==> src/rtl/seq_detect_p.sv <==
// Serial pattern detector: shifts x into a history register and emits a registered
// one-cycle pulse F plus a saturating match count whenever the last PAT_LEN sampled bits equal PATTERN.
module seq_detect_p #(
  parameter int                 PAT_LEN = 4,
  parameter logic [PAT_LEN-1:0] PATTERN = 4'b1011,
  parameter bit                 OVERLAP = 1'b1,
  parameter int                 CNT_W   = 8
) (
  input  logic             clk,
  input  logic             rst,
  input  logic             x,
  input  logic             en,
  input  logic             clr,
  output logic             F,
  output logic [CNT_W-1:0] match_cnt
);

  localparam int                FILL_W    = $clog2(PAT_LEN + 1);
  localparam logic [FILL_W-1:0] FILL_FULL = FILL_W'(PAT_LEN);
  localparam logic [CNT_W-1:0]  CNT_MAX   = {CNT_W{1'b1}};

  logic [PAT_LEN-1:0] hist_q, hist_d, hist_shift;
  logic [FILL_W-1:0]  fill_q, fill_d, fill_inc;
  logic [CNT_W-1:0]   cnt_q, cnt_d;
  logic               f_q, f_d;
  logic               match;

  // Match is judged on the post-shift view so the pulse lands one edge after the final bit.
  always_comb begin
    hist_shift = {hist_q[PAT_LEN-2:0], x};
    fill_inc   = (fill_q == FILL_FULL) ? fill_q : fill_q + FILL_W'(1);
    match      = en & ~clr & (fill_inc == FILL_FULL) & (hist_shift == PATTERN);
    hist_d     = hist_q;
    fill_d     = fill_q;
    cnt_d      = cnt_q;
    f_d        = 1'b0;
    if (clr) begin
      hist_d = '0;
      fill_d = '0;
      cnt_d  = '0;
    end else if (en) begin
      hist_d = hist_shift;
      f_d    = match;
      if (match && !OVERLAP) begin
        fill_d = '0;
      end else begin
        fill_d = fill_inc;
      end
      if (match && (cnt_q != CNT_MAX)) begin
        cnt_d = cnt_q + CNT_W'(1);
      end else begin
        cnt_d = cnt_q;
      end
    end else begin
      hist_d = hist_q;
      fill_d = fill_q;
    end
  end

  // State registers with asynchronous reset.
  always_ff @(posedge clk or posedge rst) begin
    if (rst) begin
      hist_q <= '0;
      fill_q <= '0;
      cnt_q  <= '0;
      f_q    <= 1'b0;
    end else begin
      hist_q <= hist_d;
      fill_q <= fill_d;
      cnt_q  <= cnt_d;
      f_q    <= f_d;
    end
  end

  assign F         = f_q;
  assign match_cnt = cnt_q;

endmodule

==> config.mk <==
export PLATFORM = asap7
export DESIGN_NAME = seq_detect_p
export DESIGN_NICKNAME = d
export VERILOG_FILES = /design/src/rtl/seq_detect_p.sv
export SDC_FILE = /design/constraint.sdc
export NUM_CORES = 1
export LEC_CHECK = 0
export ABC_CLOCK_PERIOD_IN_PS = 260
export BUFFER_PORTS_ARGS = -buffer_cell BUFx2_ASAP7_75t_R
export CORE_MARGIN = 2
export CORE_UTILIZATION = 38
export CORNER = TC
export DETAILED_ROUTE_END_ITERATION = 16
export RECOVER_POWER = 100
export SYNTH_ARGS = -nofsm -noshare
export SYNTH_HDL_FRONTEND = slang
export SYNTH_SLANG_ARGS = --single-unit
==> constraint.sdc <==
# times in ps, capacitances in fF
create_clock -name clk -period 260 [get_ports clk]
set_input_delay 13 -clock clk [delete_from_list [all_inputs] [get_ports clk]]
set_output_delay 13 -clock clk [all_outputs]
set_load 2 [all_outputs]
-- After elaboration in Yosys (flattened, before gate mapping)
Index checks and enable logic that the tools add are counted.
- add/sub/neg operators: 2
- $mul: 0
- div/mod/pow operators: 0
- $lt $le $gt $ge: 0
- equal/unequal tests: 4
- shift operators: 0
- mux-type cells: 10
- bitwise gates (word level): 4
- reductions and logical operators: 4
- operators by type and width (cell ; count):
    8-bit two-way mux ; 3
    3-bit two-way mux ; 5
    8-bit by 1-bit adder with 8-bit output, second input constant ; 1
    8-bit != test, second input constant ; 1
    3-bit == test, second input constant ; 2
    4-bit == test, second input constant ; 1
    2-bit nonzero test ; 2
    3-bit by 1-bit adder with 3-bit output, second input constant ; 1
    1-bit bitwise AND ; 3
    1-bit two-way mux ; 2
    2-bit AND reduction ; 1
    1-bit logical AND ; 1
    1-bit inverter ; 1
- register bits: 15
- bits in latches: 0
- memory bits (writable): 0
- memory bits (read-only): 0
- input bits: 5
- output and inout bits: 9
- memories: 0

-- Logic depth before layout (Yosys ltp)
Gate-level depths: netlist of run 1.
- depth in word-level cells: 9
- depth in mapped cells: 7

-- Worst setup path before layout of run 1
OpenSTA, ideal clock, no wires.
- path type: register -> register
- from: reg cnt_q[0] (netlist: match_cnt[0])
- to: reg cnt_q[4] (netlist: match_cnt[4])
- arrival time: 268.8 ps
- path slack: -27.6 ps
- cell stages (with the launch flop): 7
- path buffers: 1
- clock period less this slack: 287.6 ps
- path through: DFFASRHQNx1 OR5x1 BUFx3 OR4x2 INVx4 OA31x2 OA21x2
- word-level cells in the longest chain between the ends: 4
- RTL lines (what ; RTL line ; RTL):
    start, declared ; 24 ; logic [CNT_W-1:0] cnt_q, cnt_d;
    start signal, assigned ; 70 ; cnt_q <= cnt_d;
    8-bit by 1-bit adder with 8-bit output or 8-bit != test (tied branches) ; 50, 49 ;
    8-bit two-way mux or 1-bit logical AND (tied branches) ; 49 ; if (match && (cnt_q != CNT_MAX)) begin
    8-bit two-way mux or 2-bit nonzero test (tied branches) ; -- ;
    8-bit two-way mux or 2-bit AND reduction (tied branches) ; -- ;
Several ways; a longest one is shown, not always the timed one. The select of a mux whose other input is x is not followed.
A chain may end at the register's enable or synchronous reset.

-- Worst setup path after layout of run 1
- from: reg fill_q[1]
- to: reg cnt_q[6] (netlist: match_cnt[6])
- word-level cells in the longest chain between the ends: 8
- RTL lines (what ; RTL line ; RTL):
    start, declared ; 23 ; logic [FILL_W-1:0] fill_q, fill_d, fill_inc;
    start signal, assigned ; 69 ; fill_q <= fill_d;
    3-bit by 1-bit adder with 3-bit output or 3-bit == test (tied branches) ; 31 ; fill_inc = (fill_q == FILL_FULL) ? fill_q : fill_q + FILL_W'(1);
    3-bit two-way mux * ; 31 ;
    3-bit == test * ; 32 ; match = en & ~clr & (fill_inc == FILL_FULL) & (hist_shift == PATTERN);
    1-bit bitwise AND * (2 in a row) ; 32 ;
    1-bit logical AND * ; 49 ;
    2-bit nonzero test (no line) * ; -- ;
    2-bit AND reduction (no line) * ; -- ;
Mark *: on every way between the ends. The rest lies on a longest branch, timed or not.

==> key figures, run 1 <==
Critical path
  – Setup slack, reg-to-reg: -1 ps
  – Critical path data required time: 287 ps
  – Reg2Reg Depth: 7
  – Worst path depth: 7
  – Worst Setup Path Type: flip-flop to flip-flop
  – Critical path data arrival time: about 290 ps
  – CP endpoint kind: flip-flop
  – Top Family by Delay on Critical Path: compound AO/OA/AOI/OAI gates
  – Most repeated library cell on the critical path: OR3x1
  – Crit Path Max Fanout: 8
  – Worst r2r dst: match_cnt[6]$_DFFE_PP0P_
  – CP startpoint: fill_q[1]$_DFFE_PP0P_
  – WP buf/inv: 2
  – Critical Path Max Stage Delay: 77 ps
  – Slowest-stage cell, CP: DFFASRHQNx1
  – CP Capture Point: match_cnt[6]$_DFFE_PP0P_
  – Crit path launch type: flip-flop
  – Worst-path cell chain: OA21x2 > OR3x1 > AO211x2 > INVx3 > BUFx6f > OA211x2 > OR3x1
  – FF-to-FF Start: fill_q[1]$_DFFE_PP0P_

Global route
  – Largest net degree at the start of global routing: 16
  – First-pass GRT wire length: around 430 µm
  – Total track usage: 3.34%
  – Vias in the first global route: approximately 950
  – Grt ovf: 0

Floorplan
  – Die Width: a little under 10 µm
  – Core box area: about 31 µm²
  – Die height: just under 10 µm
  – Ports: 14
  – Starting Density: 41.4%
  – Die area: about 96 µm²
  – Row cnt: 20

Synth
  – Share of flip-flops with an asynchronous set or reset: between 90% and 100%
  – Area contributors post-synth: DFFASRHQNx1, OA211x2, INVx1
  – Post-synth top cells: INVx1, DFFASRHQNx1, OA211x2
  – Flops & latches, synth: 15
  – Synth area leader: DFFASRHQNx1
  – Count leader, synth: INVx1
  – Synth Area per Inst: 0.141 µm²
  – Sequential area share after synthesis: 44.9%
  – Synth cell types: 28
  – Post-synth top area share: 44.9%
  – Post-Syn Instances: 90
  – Synth warn: 1
  – Ys flop type: DFFASRHQNx1
  – Synth Cell Area: approximately 13 µm²

STA
  – Setup violations, final: 1
  – Final cycle utilization of the critical path: 101%
  – RSZ-0062 raised after global routing: true
  – PnR worst setup slack: -1.34 ps
  – Post-layout min period: around 260 ps
  – Clk_skew: 2.97 ps
  – Fmax: between 3000 and 4000 MHz
  – Actual slew at the worst max-slew pin: 127 ps
  – Max-slew violations: 0
  – Final Hold Viols: 0
  – Slew HR: between 60% and 70%

Clocking
  – Clock sink count: 15
  – Clock slew at reported path FFs: 27 ps
  – H-Tree Depth: 1
  – CTS root buf: BUFx2
  – Skew-Pair Late Insertion Delay: between 40 and 50 ps
  – CTS buffer count: 3
  – Clk buf depth: 2
  – CTS tree: done

Route
  – Drt initial violations: 31
  – Drt first pass iters: 2
  – Wire length per cell: approximately 1.4 µm
  – Final wirelength: about 250 µm
  – Via Count: just under 1,000
  – DRC viols: 0
  – Post-DRT Antenna Nets: 0
  – Vias/cell: 5.48

Power and ir drop
  – Sequential share of power: a little under half
  – Switching portion of total power: 32.9%
  – Internal power: ~0.063 mW
  – Worst VDD drop: around 3000 µV
  – P_sw: roughly 0.031 mW
  – Comb power frac: ~15%
  – Pwr dens: about 5500 nW/µm²
  – Clock network fraction of design power: between 30% and 40%
  – Lkg Pwr: 14.2 nW

Final layout
  – Layout fillers: roughly 180
  – Area delta synth->final: 35.0%
  – Diode count: 0
  – Final core utilization: about 56%
  – Number of nets in the layout: between 100 and 150
  – Fraction of layout cells with a size suffix above 1: 44.5%
  – Non-filler cells, final: 177

Place
  – Post-DP HPWL: a little under 200 µm
  – RD Place Congestion: 0.489
  – Placed cells: ~170
  – Pre-CTS worst setup slack: -4.93 ps
  – Number of buffer cells added on primary ports: 13

Status
  – Failing checks: negative setup slack
  – Run status: finished, violations left

Hold path
  – Worst Hold Class: input pin to flip-flop

Job
  – Max Cap Viol: 0
## kinds of logic (layout without fill, tap and decap cells)
kind of cell | after synthesis | in the layout | share of synthesized area [%]
AO/OA/AOI/OAI | 21 | 21 | 21.1
other | 1 | 15 | 0.345
AND/OR/NAND/NOR | 30 | 30 | 23.7
buffers and inverters | 23 | 56 | 10.0
flip-flops | 15 | 15 | 44.9
## flip-flops by register name, summed over array words and instances, names as in the netlist
register and flops:
F 1, fill_q 3, hist_q 3, match_cnt 8
## layer usage
metal | routed length, µm | vias to the layer above | global-route usage, %
M7 | 0 | - | 0
M5 | 6 | 0 | 1.30
M2 | 92 | 519 | 6.91
M6 | 0 | 0 | 0
M1 | - | 391 | -
M4 | 15 | 11 | 1.07
M3 | 133 | 49 | 6.89
## how the worst min path moves through the flow
stage          depth (start not counted)                        to  from  slack (ps)
2_1_floorplan                          1  match_cnt[3]$_DFFE_PP0P_   clr           8
3_3_place_gp                           2  match_cnt[3]$_DFFE_PP0P_   clr          31
3_5_place_dp                           2  match_cnt[3]$_DFFE_PP0P_   clr          32
4_1_cts                                3     fill_q[2]$_DFFE_PP0P_    en           2
5_1_grt                                3     fill_q[2]$_DFFE_PP0P_    en           4
6_report                               3     fill_q[2]$_DFFE_PP0P_    en           4
## power by group through the flow
stage | registers, mW | clock network [mW] | logic (mW)
floorplan | 0.0441 | 0 | 0.0100
global placement | 0.0439 | 0 | 0.0128
detailed placement | 0.0439 | 0 | 0.0130
CTS | 0.0426 | 0.0386 | 0.0143
global route | 0.0426 | 0.0407 | 0.0154
finish | 0.0426 | 0.0372 | 0.0145
## layout make-up
cell class                 count  area [µm²]  area share (%)
sequential                    15        5.69            33.2
multi-input combinational     51        5.67            33.2
timing repair buffer          32        2.67            15.6
tap                           40        1.17            6.82
inverter                      20       0.962            5.63
tie                           15       0.656            3.84
clock buffer                   4       0.292            1.71
## repair_timing
action | in CTS | in global routing
gates resized for setup | 1 | 0
hold buffers | 3 | 0
pin swaps | 5 | 4
hold endpoints to repair | 17 | 0
setup endpoints to repair | 5 | 5
setup buffers | 2 | 1
## through the flow
| step | power (mW) | hold WS [ps] | TNS, ps | cell area (µm²) |
|---|---|---|---|---|
| after floorplan | 0.0541 | 7.61 | -117 | 13.3 |
| after global placement | 0.0567 | 30.7 | -2.02 | 16.3 |
| after detailed placement | 0.0569 | 31.5 | -9.82 | 16.3 |
| after CTS | 0.0955 | 2.28 | -4.38 | 17.1 |
| after global routing | 0.0988 | 4.30 | -11.0 | 17.1 |
| final | 0.0942 | 3.96 | -1.34 | 17.1 |
## placed cells by master, fill, tap and decap left out
| cell | count |
|---|---|
| OR4x1 | 3 |
| NAND2x1 | 3 |
| BUFx3 | 8 |
| OAI21x1 | 2 |
| BUFx2 | 25 |
| OA211x2 | 9 |
| OR4x2 | 1 |
| AND4x1 | 3 |
| AND5x1 | 1 |
| NOR2x1 | 3 |
| OR5x1 | 1 |
| OR3x2 | 2 |
| OR3x1 | 6 |
| AND3x2 | 2 |
| AO21x1 | 2 |
| OA31x2 | 1 |
| DFFASRHQNx1 | 15 |
| INVx4 | 1 |
| AND3x1 | 2 |
| INVx1 | 17 |
| OR2x2 | 1 |
| INVx3 | 1 |
| AO31x2 | 1 |
| INVx2 | 1 |
| TIEHIx1 | 15 |
| BUFx6f | 3 |
| OA21x2 | 4 |
| AO211x2 | 1 |
| NOR3x1 | 2 |
| AOI21x1 | 1 |
## tightest hold or removal path, cell delays in order
cell,delay (ps)
BUFx2,23
OR3x1,20
OAI21x1,8
No activity file was read; power rests on OpenSTA's default activity.
==> run 2: changes to the inputs <==
Settings changed: ABC_CLOCK_PERIOD_IN_PS 260 to 310, RECOVER_POWER 100 to unset.
Clock period 260 ps to 310 ps, I/O delays scaled along.
==> key figures, run 2 (synthesis gave the netlist of run 1 again) <==
Job
  – Max Cap Viol: 0 (unchanged)

Final layout
  – Layout fillers: 176 (-4.3%)
  – Number of nets in the layout: 132 (-7.7%)
  – Leading cell types in the layout, fill and taps excluded: BUFx2, INVx1, DFFASRHQNx1, TIEHIx1, OA211x2
  – Non-filler cells, final: 166 (-6.2%)
  – Area delta synth->final: 26.5%
  – Area of the multi-input gates: 5.67 µm² (unchanged)
  – Max FFs per register: 8 (unchanged)
  – Most common cell after layout, fill and taps aside: BUFx2
  – Fraction of layout cells with a size suffix above 1: 38.9% (-5.6 points)
  – Diode count: 0 (unchanged)
  – FF/Latch Area: 5.69 µm² (unchanged)

Power and ir drop
  – Pwr dens: 4800 nW/µm² (-13%)
  – Lkg Pwr: 11.8 nW (-17%)
  – Internal power: 0.0518 mW (-18%)
  – Clock network fraction of design power: 39.9% (+0.5 points)
  – Comb power frac: 13.2% (-2.2 points)
  – P_sw: 0.0252 mW (-19%)
  – Switching portion of total power: 32.7% (-0.20 points)
  – Worst VDD drop: 2380 µV (-21%)
  – Sequential share of power: 46.9% (+1.7 points)

Clocking
  – H-Tree Depth: 1 (unchanged)
  – Clock sink count: 15 (unchanged)
  – CTS tree: done
  – Post-CTS Setup Inserts: 0 (-2)
  – Skew-Pair Late Insertion Delay: 43 ps (about the same)
  – CTS root buf: BUFx2
  – Clock slew at reported path FFs: 26 ps (about the same)
  – CTS buffer count: 3 (unchanged)
  – Clk buf depth: 2 (unchanged)

STA
  – Final Hold Viols: 0 (unchanged)
  – RSZ-0062 raised after global routing: false
  – Final cycle utilization of the critical path: 90.1% (-10 points)
  – Clk_skew: 3.34 ps (+0.372 ps)
  – Actual slew at the worst max-slew pin: 132 ps (+5.07 ps)
  – Setup TNS: 0 ps (+1.34 ps)
  – PnR worst setup slack: 30.7 ps (+32.0 ps)
  – Max-slew violations: 0 (unchanged)
  – Post-layout min period: 279 ps (+18.0 ps)
  – Fmax: 3580 MHz (-6.4%)
  – Setup violations, final: 0 (-1)
  – Slew HR: 58.7% (-1.6 points)

Route
  – Vias/cell: 5.75 (+5.0%)
  – Wire length per cell: 1.45 µm (+3.6%)
  – Drt first pass iters: 3 (+1)
  – Via Count: 955 (-1.5%)
  – Final wirelength: 241 µm (-2.8%)
  – DRC viols: 0 (unchanged)
  – Drt initial violations: 42 (+35%)
  – Post-DRT Antenna Nets: 0 (unchanged)

Status
  – Run status: finished, final reports clean

Place
  – Placed cells: 159 (-4.8%)
  – Pre-CTS worst setup slack: 31.2 ps (+36.1 ps)
  – Number of buffer cells added on primary ports: 13 (unchanged)
  – Post-DP HPWL: 193 µm (-2.4%)
  – RD Place Congestion: 0.486 (-0.72%)

Critical path
  – Critical path data required time: 337 ps (+50 ps)
  – Critical path data arrival time: 306 ps (+18 ps)
  – FF-to-FF Start: fill_q[0]$_DFFE_PP0P_
  – Most repeated library cell on the critical path: OA21x2
  – Worst r2r dst: match_cnt[4]$_DFFE_PP0P_
  – Top Family by Delay on Critical Path: compound AO/OA/AOI/OAI gates
  – WP buf/inv: 1 (-1)
  – Setup slack, reg-to-reg: 31 ps (+32 ps)
  – CP endpoint kind: flip-flop
  – CP startpoint: fill_q[0]$_DFFE_PP0P_
  – CP Capture Point: match_cnt[4]$_DFFE_PP0P_
  – Reg2Reg Depth: 6 (-1)
  – Crit path launch type: flip-flop
  – Worst path depth: 6 (-1)
  – Crit Path Max Fanout: 10 (+2)
  – Worst-path cell chain: OA21x2 > OR3x1 > AO211x2 > INVx3 > AND5x1 > OA21x2
  – Slowest-stage cell, CP: DFFASRHQNx1
  – Worst Setup Path Type: flip-flop to flip-flop
  – Critical Path Max Stage Delay: 83 ps (+6 ps)

Hold path
  – Worst Hold Class: input pin to flip-flop

Floorplan
  – Core box area: 30.6 µm² (unchanged)
  – Die height: 9.77 µm (unchanged)
  – Ports: 14 (unchanged)
  – Starting Density: 41.4% (unchanged)
  – Row cnt: 20 (unchanged)
  – Die area: 95.5 µm² (unchanged)
  – Die Width: 9.77 µm (unchanged)

Global route
  – First-pass GRT wire length: 404 µm (-4.9%)
  – Largest net degree at the start of global routing: 16 (unchanged)
  – Vias in the first global route: 890 (-5.8%)
  – Total track usage: 3.21% (-0.13 points)
  – Grt ovf: 0 (unchanged)
==> run 2: worst min-delay path by stage <==
stage / start / to / slack, ps / cells after the start
2_1_floorplan: clr / match_cnt[3]$_DFFE_PP0P_ / 10 / 1
3_3_place_gp: clr / match_cnt[3]$_DFFE_PP0P_ / 32 / 2
3_5_place_dp: clr / match_cnt[3]$_DFFE_PP0P_ / 33 / 2
4_1_cts: en / fill_q[2]$_DFFE_PP0P_ / 6 / 3
5_1_grt: en / fill_q[2]$_DFFE_PP0P_ / 7 / 3
6_report: en / fill_q[2]$_DFFE_PP0P_ / 9 / 3
==> run 2: what timing repair did <==
item,CTS,global route
gates resized for setup,0,0
hold buffers,3,0
endpoints found under the hold margin,17,0
==> run 2: power by group through the flow <==
stage               Clock, mW  Combinational, mW  Sequential (mW)
floorplan                   0            0.00838           0.0370
detailed placement          0            0.00944           0.0372
global placement            0            0.00939           0.0371
finish                 0.0307             0.0102           0.0361
global route           0.0338             0.0109           0.0361
CTS                    0.0318             0.0101           0.0361
==> run 2: tightest hold or removal path: cells and delay by family <==
family	cells	cell delay, ps
AND/OR/NAND/NOR	1	21
AO/OA/AOI/OAI	1	9
buffers and inverters	1	23
==> run 2: area by class of cell <==
cell class | count | area share [%]
flip-flops and latches | 15 | 35.5
multi-input cells | 51 | 35.4
repair buffers | 21 | 10.0
well taps | 40 | 7.28
inverters | 20 | 5.91
tie cells | 15 | 4.09
clock buffers | 4 | 1.82
==> run 2: per-stage QoR <==
stage | hold slack (ps) | power (mW) | utilization, % | instance area, µm²
global route | 7.22 | 0.0808 | 52.3 | 16.0
CTS | 6.21 | 0.0780 | 52.3 | 16.0
floorplan | 10.1 | 0.0454 | - | 13.3
finish | 9.36 | 0.0770 | 52.3 | 16.0
global placement | 32.0 | 0.0465 | 50.7 | 15.5
detailed placement | 32.6 | 0.0467 | 50.7 | 15.5
==> run 2: metal layers <==
layer / wire length [µm] / up-vias / global-route usage (%)
M1: - / 369 / -
M2: 100 / 524 / 7.18
M3: 114 / 50 / 5.92
M4: 15 / 12 / 0.951
M5: 11 / 0 / 1.67
M6: 0 / 0 / 0
M7: 0 / - / 0
==> run 3: changes to the inputs <==
Settings changed: ABC_CLOCK_PERIOD_IN_PS 310 to 330, MAX_ROUTING_LAYER set to M5.
Clock period 310 ps to 330 ps, I/O delays scaled along.
==> key figures, run 3 (synthesis gave the netlist of run 1 again) <==
Power and ir drop
  – Switching portion of total power: 33.1% (+0.32 points)
  – Comb power frac: 13.1% (about the same)
  – P_sw: 0.0240 mW (-4.7%)
  – Worst VDD drop: 2300 µV (-3.5%)
  – Lkg Pwr: 11.2 nW (-5.3%)
  – Pwr dens: 4610 nW/µm² (-4.0%)
  – Internal power: 0.0486 mW (-6.1%)
  – Clock network fraction of design power: 40.3% (+0.4 points)
  – Sequential share of power: 46.6% (-0.3 points)

Final layout
  – Area delta synth->final: 24.4%
  – Final core utilization: 51.5% (-0.86 points)
  – Non-filler cells, final: 163 (-1.8%)
  – Fraction of layout cells with a size suffix above 1: 37.4% (-1.5 points)
  – Most common cell after layout, fill and taps aside: BUFx2
  – Max FFs per register: 8 (unchanged)
  – Diode count: 0 (unchanged)
  – Leading cell types in the layout, fill and taps excluded: BUFx2, INVx1, DFFASRHQNx1, TIEHIx1, OA211x2
  – Number of nets in the layout: 129 (-2.3%)

STA
  – Clk_skew: 3.47 ps (+0.127 ps)
  – Hold slack: 7.34 ps (-2.02 ps)
  – PnR worst setup slack: 46.6 ps (+15.9 ps)
  – Final Hold Viols: 0 (unchanged)
  – Max-slew violations: 0 (unchanged)
  – Fmax: 3530 MHz (-1.4%)
  – Final cycle utilization of the critical path: 85.9% (-4.2 points)
  – Post-layout min period: 283 ps (+4.06 ps)
  – Setup violations, final: 0 (unchanged)
  – Slew HR: 60.0% (+1.3 points)
  – RSZ-0062 raised after global routing: false
  – Setup TNS: 0 ps (unchanged)
  – Actual slew at the worst max-slew pin: 128 ps (-4.25 ps)

Route
  – Post-DRT Antenna Nets: 0 (unchanged)
  – DRC viols: 0 (unchanged)
  – M3 Wirelength: 112 µm (-1.8%)
  – WL M2: 98 µm (-2.0%)
  – Via Count: 926 (-3.0%)
  – Drt initial violations: 65 (+55%)
  – Wire length per cell: 1.45 µm (+0.15%)
  – Final wirelength: 237 µm (-1.7%)
  – Drt first pass iters: 3 (unchanged)
  – M4 Wirelength: 17 µm (+13%)
  – Vias/cell: 5.68 (-1.3%)

Clocking
  – Clk buf depth: 2 (unchanged)
  – Clock sink count: 15 (unchanged)
  – CTS buffer count: 3 (unchanged)
  – Post-CTS Setup Inserts: 0 (unchanged)
  – CTS root buf: BUFx2
  – H-Tree Depth: 1 (unchanged)
  – CTS tree: done
  – Clock slew at reported path FFs: 27 ps (about the same)
  – Skew-Pair Late Insertion Delay: 43 ps (about the same)

Global route
  – Vias in the first global route: 874 (-1.8%)
  – Grt ovf: 0 (unchanged)
  – Total track usage: 4.02% (+0.81 points)
  – Largest net degree at the start of global routing: 16 (unchanged)
  – First-pass GRT wire length: 393 µm (-2.7%)

Place
  – Placed cells: 156 (-1.9%)
  – Post-DP HPWL: 184 µm (-4.6%)
  – RD Place Congestion: 0.512 (+5.4%)
  – Number of buffer cells added on primary ports: 13 (unchanged)
  – Pre-CTS worst setup slack: 50.5 ps (+19.3 ps)

Floorplan
  – Row cnt: 20 (unchanged)
  – Core box area: 30.6 µm² (unchanged)
  – Ports: 14 (unchanged)
  – Die area: 95.5 µm² (unchanged)
  – Die Width: 9.77 µm (unchanged)
  – Starting Density: 41.4% (unchanged)
  – Die height: 9.77 µm (unchanged)

Critical path
  – Top Family by Delay on Critical Path: simple AND/OR/NAND/NOR gates
  – Critical Path Max Stage Delay: 82 ps (about the same)
  – Critical path data required time: 356 ps (+19 ps)
  – CP endpoint kind: flip-flop
  – Critical path data arrival time: 310 ps (+3 ps)
  – WP buf/inv: 1 (unchanged)
  – Worst Setup Path Type: flip-flop to flip-flop
  – Crit Path Max Fanout: 7 (-3)
  – Slowest-stage cell, CP: DFFASRHQNx1
  – Worst-path cell chain: OR5x1 > OR4x2 > INVx4 > OR4x1 > AND3x2
  – Crit path launch type: flip-flop

Job
  – Max Cap Viol: 0 (unchanged)

Hold path
  – Worst Hold Class: input pin to flip-flop

Status
  – Run status: finished, final reports clean
[run 3: cell type report]
| class | count | area [µm²] |
|---|---|---|
| Multi-Input combinational cell | 51 | 5.67 |
| Sequential cell | 15 | 5.69 |
| Clock buffer | 4 | 0.292 |
| Inverter | 20 | 0.948 |
| Fill cell | 181 | 14.9 |
| Timing Repair Buffer | 18 | 1.34 |
| Tap cell | 40 | 1.17 |
| Tie cell | 15 | 0.656 |
[run 3: layer usage]
layer,track usage (%),share of wire (%)
M2,7.04,41
M3,5.70,47
M4,1.12,7.2
M5,1.26,3.8
M6,-,0
M7,-,0
[run 3: path summary, 6_finish.rpt]
path,from,to,slack (ps),cells past startpoint
max,match_cnt[0]$_DFFE_PP0P_,match_cnt[5]$_DFFE_PP0P_,47,5
min,en,fill_q[2]$_DFFE_PP0P_,7,3
max reg2reg,match_cnt[0]$_DFFE_PP0P_,match_cnt[5]$_DFFE_PP0P_,47,5
min reg2reg,match_cnt[4]$_DFFE_PP0P_,match_cnt[4]$_DFFE_PP0P_,77,2
max in group asynchronous,rst,F$_DFF_PP0_,288,3
min in group asynchronous,rst,match_cnt[7]$_DFFE_PP0P_,14,3
[run 3: repair_timing]
item                                   4_1_cts  5_1_grt
hold buffers                                 3        0
endpoints found under the hold margin        5        0
gates resized for setup                      0        0
[run 3: stage by stage]
step / power (mW) / instance area (µm²)
global placement: 0.0436 / 15.3
global route: 0.0762 / 15.8
detailed placement: 0.0439 / 15.3
CTS: 0.0736 / 15.8
floorplan: 0.0427 / 13.3
finish: 0.0727 / 15.8
[run 3: worst register-to-register path: stages (launching register included)]
cell and delay (ps):
DFFASRHQNx1 82, OR5x1 57, OR4x2 63, INVx4 17
OR4x1 19, AND3x2 27
[run 3: power by group through the flow]
stage                     Combinational [mW]  Clock (mW)  Sequential [mW]
after floorplan                      0.00788           0           0.0348
after global placement               0.00877           0           0.0349
after detailed placement             0.00894           0           0.0349
after CTS                            0.00955      0.0301           0.0339
after global routing                  0.0102      0.0321           0.0339
final                                0.00952      0.0292           0.0339
